<file path="src/rtl/pwm_meas.sv">
// PWM period / high-time measurement: synchronizes an asynchronous PWM input,
// times successive rising edges and hands results to a consumer with valid/ready.
module pwm_meas #(
  parameter int WIDTH       = 16,
  parameter int SYNC_STAGES = 2
) (
  input  logic             clk,
  input  logic             rst,
  input  logic             pwm_in,
  input  logic             ready,
  output logic [WIDTH-1:0] period,
  output logic [WIDTH-1:0] high_time,
  output logic             valid,
  output logic             overrun,
  output logic             timeout,
  output logic             level
);

  typedef enum logic [1:0] {
    WAIT_LOW  = 2'd0,
    WAIT_RISE = 2'd1,
    HIGH      = 2'd2,
    LOW       = 2'd3
  } state_t;

  localparam logic [WIDTH-1:0] CNT_ONE = {{(WIDTH-1){1'b0}}, 1'b1};
  localparam logic [WIDTH-1:0] CNT_MAX = {WIDTH{1'b1}};

  state_t                 state_q, state_d;
  logic [SYNC_STAGES-1:0] sync_q, sync_d;
  logic [SYNC_STAGES-1:0] fill_q, fill_d;
  logic                   s_d_q, s_d_d;
  logic [WIDTH-1:0]       cnt_q, cnt_d;
  logic [WIDTH-1:0]       hi_tmp_q, hi_tmp_d;
  logic [WIDTH-1:0]       period_q, period_d;
  logic [WIDTH-1:0]       high_time_q, high_time_d;
  logic                   valid_q, valid_d;
  logic                   overrun_q, overrun_d;
  logic                   timeout_q, timeout_d;

  logic s;
  logic primed;
  logic rise;
  logic fall;
  logic cnt_sat;
  logic new_meas;

  // fill_q tracks which synchronizer stages hold a real sample since reset, so
  // the reset zeros are never mistaken for a low level of pwm_in.
  assign s       = sync_q[SYNC_STAGES-1];
  assign primed  = fill_q[SYNC_STAGES-1];
  assign rise    = s & ~s_d_q;
  assign fall    = ~s & s_d_q;
  assign cnt_sat = (cnt_q == CNT_MAX);

  // Synchronizer shift, edge-detect delay and saturating cycle counter
  always_comb begin
    sync_d = {sync_q[SYNC_STAGES-2:0], pwm_in};
    fill_d = {fill_q[SYNC_STAGES-2:0], 1'b1};
    s_d_d  = s;
    if (rise) begin
      cnt_d = CNT_ONE;
    end else if (cnt_sat) begin
      cnt_d = cnt_q;
    end else begin
      cnt_d = cnt_q + CNT_ONE;
    end
  end

  // Measurement FSM next state, result capture and handshake
  always_comb begin
    state_d     = state_q;
    hi_tmp_d    = hi_tmp_q;
    period_d    = period_q;
    high_time_d = high_time_q;
    valid_d     = valid_q;
    overrun_d   = 1'b0;
    timeout_d   = 1'b0;
    new_meas    = 1'b0;

    case (state_q)
      WAIT_LOW: begin
        if (primed && !s) begin
          state_d = WAIT_RISE;
        end else begin
          state_d = WAIT_LOW;
        end
      end
      WAIT_RISE: begin
        if (rise) begin
          state_d = HIGH;
        end else begin
          state_d = WAIT_RISE;
        end
      end
      HIGH: begin
        if (fall) begin
          state_d  = LOW;
          hi_tmp_d = cnt_q;
        end else if (cnt_sat) begin
          state_d   = WAIT_LOW;
          timeout_d = 1'b1;
        end else begin
          state_d = HIGH;
        end
      end
      LOW: begin
        if (rise) begin
          state_d  = HIGH;
          new_meas = 1'b1;
        end else if (cnt_sat) begin
          state_d   = WAIT_LOW;
          timeout_d = 1'b1;
        end else begin
          state_d = LOW;
        end
      end
      default: begin
        state_d = WAIT_LOW;
      end
    endcase

    // A completing measurement wins over a same-cycle handshake.
    if (new_meas) begin
      period_d    = cnt_q;
      high_time_d = hi_tmp_q;
      valid_d     = 1'b1;
      overrun_d   = valid_q & ~ready;
    end else if (valid_q && ready) begin
      valid_d = 1'b0;
    end else begin
      valid_d = valid_q;
    end
  end

  // State and datapath registers with synchronous reset
  always_ff @(posedge clk) begin
    if (rst) begin
      state_q     <= WAIT_LOW;
      sync_q      <= {SYNC_STAGES{1'b0}};
      fill_q      <= {SYNC_STAGES{1'b0}};
      s_d_q       <= 1'b0;
      cnt_q       <= {WIDTH{1'b0}};
      hi_tmp_q    <= {WIDTH{1'b0}};
      period_q    <= {WIDTH{1'b0}};
      high_time_q <= {WIDTH{1'b0}};
      valid_q     <= 1'b0;
      overrun_q   <= 1'b0;
      timeout_q   <= 1'b0;
    end else begin
      state_q     <= state_d;
      sync_q      <= sync_d;
      fill_q      <= fill_d;
      s_d_q       <= s_d_d;
      cnt_q       <= cnt_d;
      hi_tmp_q    <= hi_tmp_d;
      period_q    <= period_d;
      high_time_q <= high_time_d;
      valid_q     <= valid_d;
      overrun_q   <= overrun_d;
      timeout_q   <= timeout_d;
    end
  end

  assign period    = period_q;
  assign high_time = high_time_q;
  assign valid     = valid_q;
  assign overrun   = overrun_q;
  assign timeout   = timeout_q;
  assign level     = s;

endmodule

</file>
<file path="config.mk">
export PLATFORM = ihp-sg13g2
export DESIGN_NAME = pwm_meas
export DESIGN_NICKNAME = d
export VERILOG_FILES = /design/src/rtl/pwm_meas.sv
export SDC_FILE = /design/constraint.sdc
export NUM_CORES = 1
export LEC_CHECK = 0
export BUFFER_PORTS_ARGS = -buffer_cell sg13g2_buf_2
export CAP_MARGIN = 20
export CORE_AREA = 18 18 97 157
export CTS_CLUSTER_DIAMETER = 50
export CTS_CLUSTER_SIZE = 6
export DETAILED_ROUTE_END_ITERATION = 7
export DIE_AREA = 0 0 115 175
export PLACE_DENSITY_LB_ADDON = 0.1
export REMOVE_ABC_BUFFERS = 1
export SYNTH_ARGS = -nofsm -noshare
export SYNTH_HDL_FRONTEND = slang
export SYNTH_SLANG_ARGS = --single-unit
</file>
<file path="constraint.sdc">
create_clock -name clk -period 1.55 [get_ports clk]
set_input_delay 0.155 -clock clk [delete_from_list [all_inputs] [get_ports clk]]
set_output_delay 0.155 -clock clk [all_outputs]
set_load 0.01 [all_outputs]
</file>
Word level (Yosys, flattened, before mapping)
Cells that the tools add are included.
Word-level totals
  output and inout port bits: 36
  bits in latches: 0
  RAM bits: 0
  word-level logic and storage cells: 52
  register bits after elaboration: 74
  memory bits (read-only): 0
  memories kept: 0
Operators by class
  shift operators: 0
  equal/unequal tests: 5
  bitwise operators: 7
  add/sub/neg operators: 1
  divide/modulo/power cells: 0
  mux-type cells: 18
  order comparisons: 0
  reductions and logical operators: 8
  $mul: 0
Operator list (number)
  adder 16 x 1 -> 16 bit (second input constant): 1
  == test 16 bit (second input constant): 1
  two-way mux 1 bit: 11
  two-way mux 2 bit: 5
  one-hot mux 2 bit (4 select lines): 1
  == test 2 bit (second input constant): 2
  inverter 1 bit: 4
  OR reduction 2 bit: 2
  bitwise AND 1 bit: 3
  == test 2 x 1 -> 1 bit (second input constant): 1
  logical AND 1 bit: 2
  zero test 2 bit: 1
  inequality test 2 bit (second input constant): 1
  one-hot mux 1 bit (2 select lines): 1
  AND reduction 2 bit: 1
  nonzero test 2 bit: 1
  zero test 1 bit: 1

Longest topological paths before layout
  depth in word-level cells: 6
  depth in mapped cells: 6
  gate-level depth less buffers: 4

Least setup slack after synthesis
Ideal clock, no wire load.
  path type: reg-to-reg
  start: register cnt_q[1]
  end: register cnt_q[2]
  data arrival time: 0.990 ns
  setup slack: 0.433 ns
  clock period less this slack: 1.117 ns
  stages on the path, launching flop included: 5
  required time: 1.424 ns
  cell sequence: dfrbpq_1 nand4_1 nor4_2 or3_2 a21oi_1
Between the ends
  longest elaborated chain between the ends: 1
Ends and longest elaborated chain
  start, declared: line 33  | logic [WIDTH-1:0] cnt_q, cnt_d;
  start signal, assigned: line 143  | cnt_q <= {WIDTH{1'b0}};
  start signal, assigned: line 155  | cnt_q <= cnt_d;
  adder 16 x 1 -> 16 bit / == test 16 bit (equally long branches): line 66, 54
Parallel ways exist; a longest one is shown, timed or not.
A chain may end at the register's enable or synchronous reset.

Worst setup path after layout
  start: register cnt_q[1]
  end: register cnt_q[11]
The elaborated chain is that of the path after synthesis.

==> flow_summary.toml <==
[status]
status = "finished, violations left"
violations = "max-fanout violations"

[synth]
synth_top_area_share_pct = 61.18
synth_area_um2 = 5926
yosysMostFrequentCell = "nand2_1"
yosysTopAreaCell = "dfrbpq_1"
synthFlopType = "dfrbpq_1"
synthTopCellsByArea = "dfrbpq_1 (61%), nand2_1 (12%), a21oi_1 (9.2%)"
ys_ff_latch = 74
ys_seq_area_share_pct = 61.18
yosys_warnings = 1
syn_area_per_cell_um2 = 17.18
ys_top_cells_by_count = "nand2_1 (100), dfrbpq_1 (74), a21oi_1 (60)"
synth.distinct_cells = 25
netlist_instances = 345

[die]
die-area_um2 = 20130
initial_core_util_pct = 55.32
io_pins = 40
tap-cell-count = 0
chipWidth_um = 115
num_rows = 36
core_area_um2 = 10710
die_y_um = 175

[power]
switching_share_pct = 13.75
power_density_nw_per_um2 = 537.9
clkPwrFrac_pct = 32.3
ir_worst_vdd_uv = 9108
power_leakage_nw = 238.9
power_frac_seq_pct = 66.0
internal_power_mw = 3.403
combPwrFrac_pct = 1.7
netSwitchingPower_mw = 0.5427
finalPower_mw = 3.946

[worst_setup_path]
path_cells = "nand4_1 > nor3_1 > nand4_1 > a21oi_1"
start_kind = "register"
crit_top_cell = "nand4_1"
critical_path_required_ns = 1.75
arrival_ns = 1.55
critPathMaxStageDelay_ns = 0.36
crit_type = "register to register"
r2r_slack_ns = 0.20
slowest_stage = "nor3_1"
crit_path_max_fanout = 8
worst_setup_path_end_kind = "register"

[place]
placedInstanceArea_um2 = 6878
port-buffer-count = 39
gp_congestion = 0.4535
dp_hpwl_um = 7470
place_ws_ns = 0.2234

[timing]
fin_crit_sh_pct = 87.41
drv_fanout = 1
max_freq_mhz = 738.1
setup_viol = 0
max-slew-margin-rel_pct = 85.65
fin_ws_ns = 0.1951
final_hold_viol_count = 0
fin_setup_tns_ns = 0
finClkSkew_ns = 0.009704
worst_pin_slew_ns = 0.3598
slew_violations = 0
grt_setup_unrepaired = "false"
fin_crit_ns = 1.355

[finish]
n_fill_cell = 548
drive_gt1_share_pct = 12.50
final_net_count = 488
fin_util_pct = 68.48
num_antenna_cells = 0
areaGrowthSynthToFinish_pct = 23.79
seqCellArea_um2 = 3625
multi_input_comb_area_um2 = 2121
fin_area_um2 = 7336

[clock_tree]
cts.root.buffer_cell = "buf_4"
cts_made_buffers = 17
cts.sinks = 74
htreeDepth = 4
clk_pin_slew_worst_paths_ns = 0.03
cts_tree = "built"
clkLatencyLatePin_ns = 0.34
clock_path_buffers = 2

[route]
antenna_left = 0
vias_per_cell = 5.238
wl_metal4_um = 463
drc = 0
wl_metal2_um = 5772
wl_per_cell_um = 19.59
first_pass_iters = 4
dr.first_iter.drc_count = 171
route.metal3.wl_um = 3325
routed_wirelength_um = 9561
vias = 2556

[run]
maxCapViolCount = 0

[grt]
grt_pass1_wl_um = 15780
grt_use_total_pct = 7.142
first_global_vias = 2561
antenna_found_initial = 0
grt_overflow = 0
grt_max_degree = 17

[worst_hold_path]
hold_class = "primary input to register"
timing repair:
action | 4_1_cts | 5_1_grt
resized for setup | 0 | 0
setup buffers | 0 | 0
hold buffers | 2 | 0
endpoints found under the hold margin | 2 | 0
final cells by class:
cell class	count	area share, %
Clock buffer	17	5.343
Clock inverter	6	0.4452
Inverter	5	0.3710
Multi-Input combinational cell	245	28.91
Sequential cell	74	49.42
Tie cell	74	7.321
Timing Repair Buffer	67	8.187
routing by layer:
metal	share of wire [%]	track usage, %	vias up
Metal1	-	-	1429
Metal2	60	20.11	1066
Metal3	35	9.281	61
Metal4	4.8	0.1351	0
Metal5	0	0	-
power by group through the flow:
stage	clock network (mW)	registers, mW	logic [mW]
4_1_cts	1.31	2.60	0.0641
5_1_grt	1.38	2.60	0.0773
2_1_floorplan	0	2.63	0.0345
6_report	1.28	2.60	0.0661
3_5_place_dp	0	2.63	0.0608
3_3_place_gp	0	2.63	0.0599
worst max-delay path: cells and delay by family, from the launching register on:
kind            cells  cell delay (ns)
simple gates        3             0.86
flops               1             0.25
compound gates      1             0.11
path summary, 6_finish.rpt:
| path | start | cells after the start | endpoint |
|---|---|---|---|
| max reg2reg | cnt_q[1]$_SDFFE_PP0N_ | 4 | cnt_q[11]$_SDFFE_PP0N_ |
| min | rst | 3 | period[2]$_SDFFE_PP0P_ |
| min reg2reg | sync_q[0]$_SDFF_PP0_ | 1 | sync_q[1]$_SDFF_PP0_ |
| max | cnt_q[1]$_SDFFE_PP0N_ | 4 | cnt_q[11]$_SDFFE_PP0N_ |
flip-flops by register name, summed over array words and instances (netlist names), 2 cells and up:
signal / cells
sync_q: 2
period: 16
hi_tmp_q: 16
cnt_q: 16
high_time: 16
fill_q: 2
state_q: 2
through the flow:
stage / std cells / hold WS, ns
global placement: 463 / 0.2540
finish: 488 / 0.1208
floorplan: 398 / 0.2077
CTS: 488 / 0.1152
detailed placement: 463 / 0.2562
global route: 488 / 0.1197
cells by family (layout without fill, tap and decap cells):
logic type / Yosys count / after routing / synth area share (%)
muxes: 2 / 2 / 0.6124
and+or+nand+nor: 169 / 169 / 23.67
buffers and inverters: 25 / 95 / 2.909
other: 1 / 74 / 0.1225
DFF: 74 / 74 / 61.18
AOI/OAI and AO/OA: 74 / 74 / 11.51
placed cells by master, fill, tap and decap left out:
cell type      synthesis  layout
or3_1                  1       1
a21oi_1               60      60
and2_1                 6       6
nand2b_1               3       3
nand3_1                4       4
or4_1                  1       1
and3_1                 1       1
nand3b_1               3       3
or3_2                  1       1
dlygate4sd3_1          0       2
inv_1                  5      11
buf_2                  0      40
and4_1                 3       3
buf_4                  0       2
nor4_2                 1       1
nor2_1                12      12
tiehi                  1      74
mux2_1                 2       2
buf_8                  0      17
buf_1                 20      23
nor2b_1               12      12
nor4_1                 1       1
nor3_1                11      11
nand4_1                7       7
o21ai_1               12      12
or2_1                  2       2
dfrbpq_1              74      74
nand2_1              100     100
a221oi_1               2       2
Power figures use the tool's default switching activity.
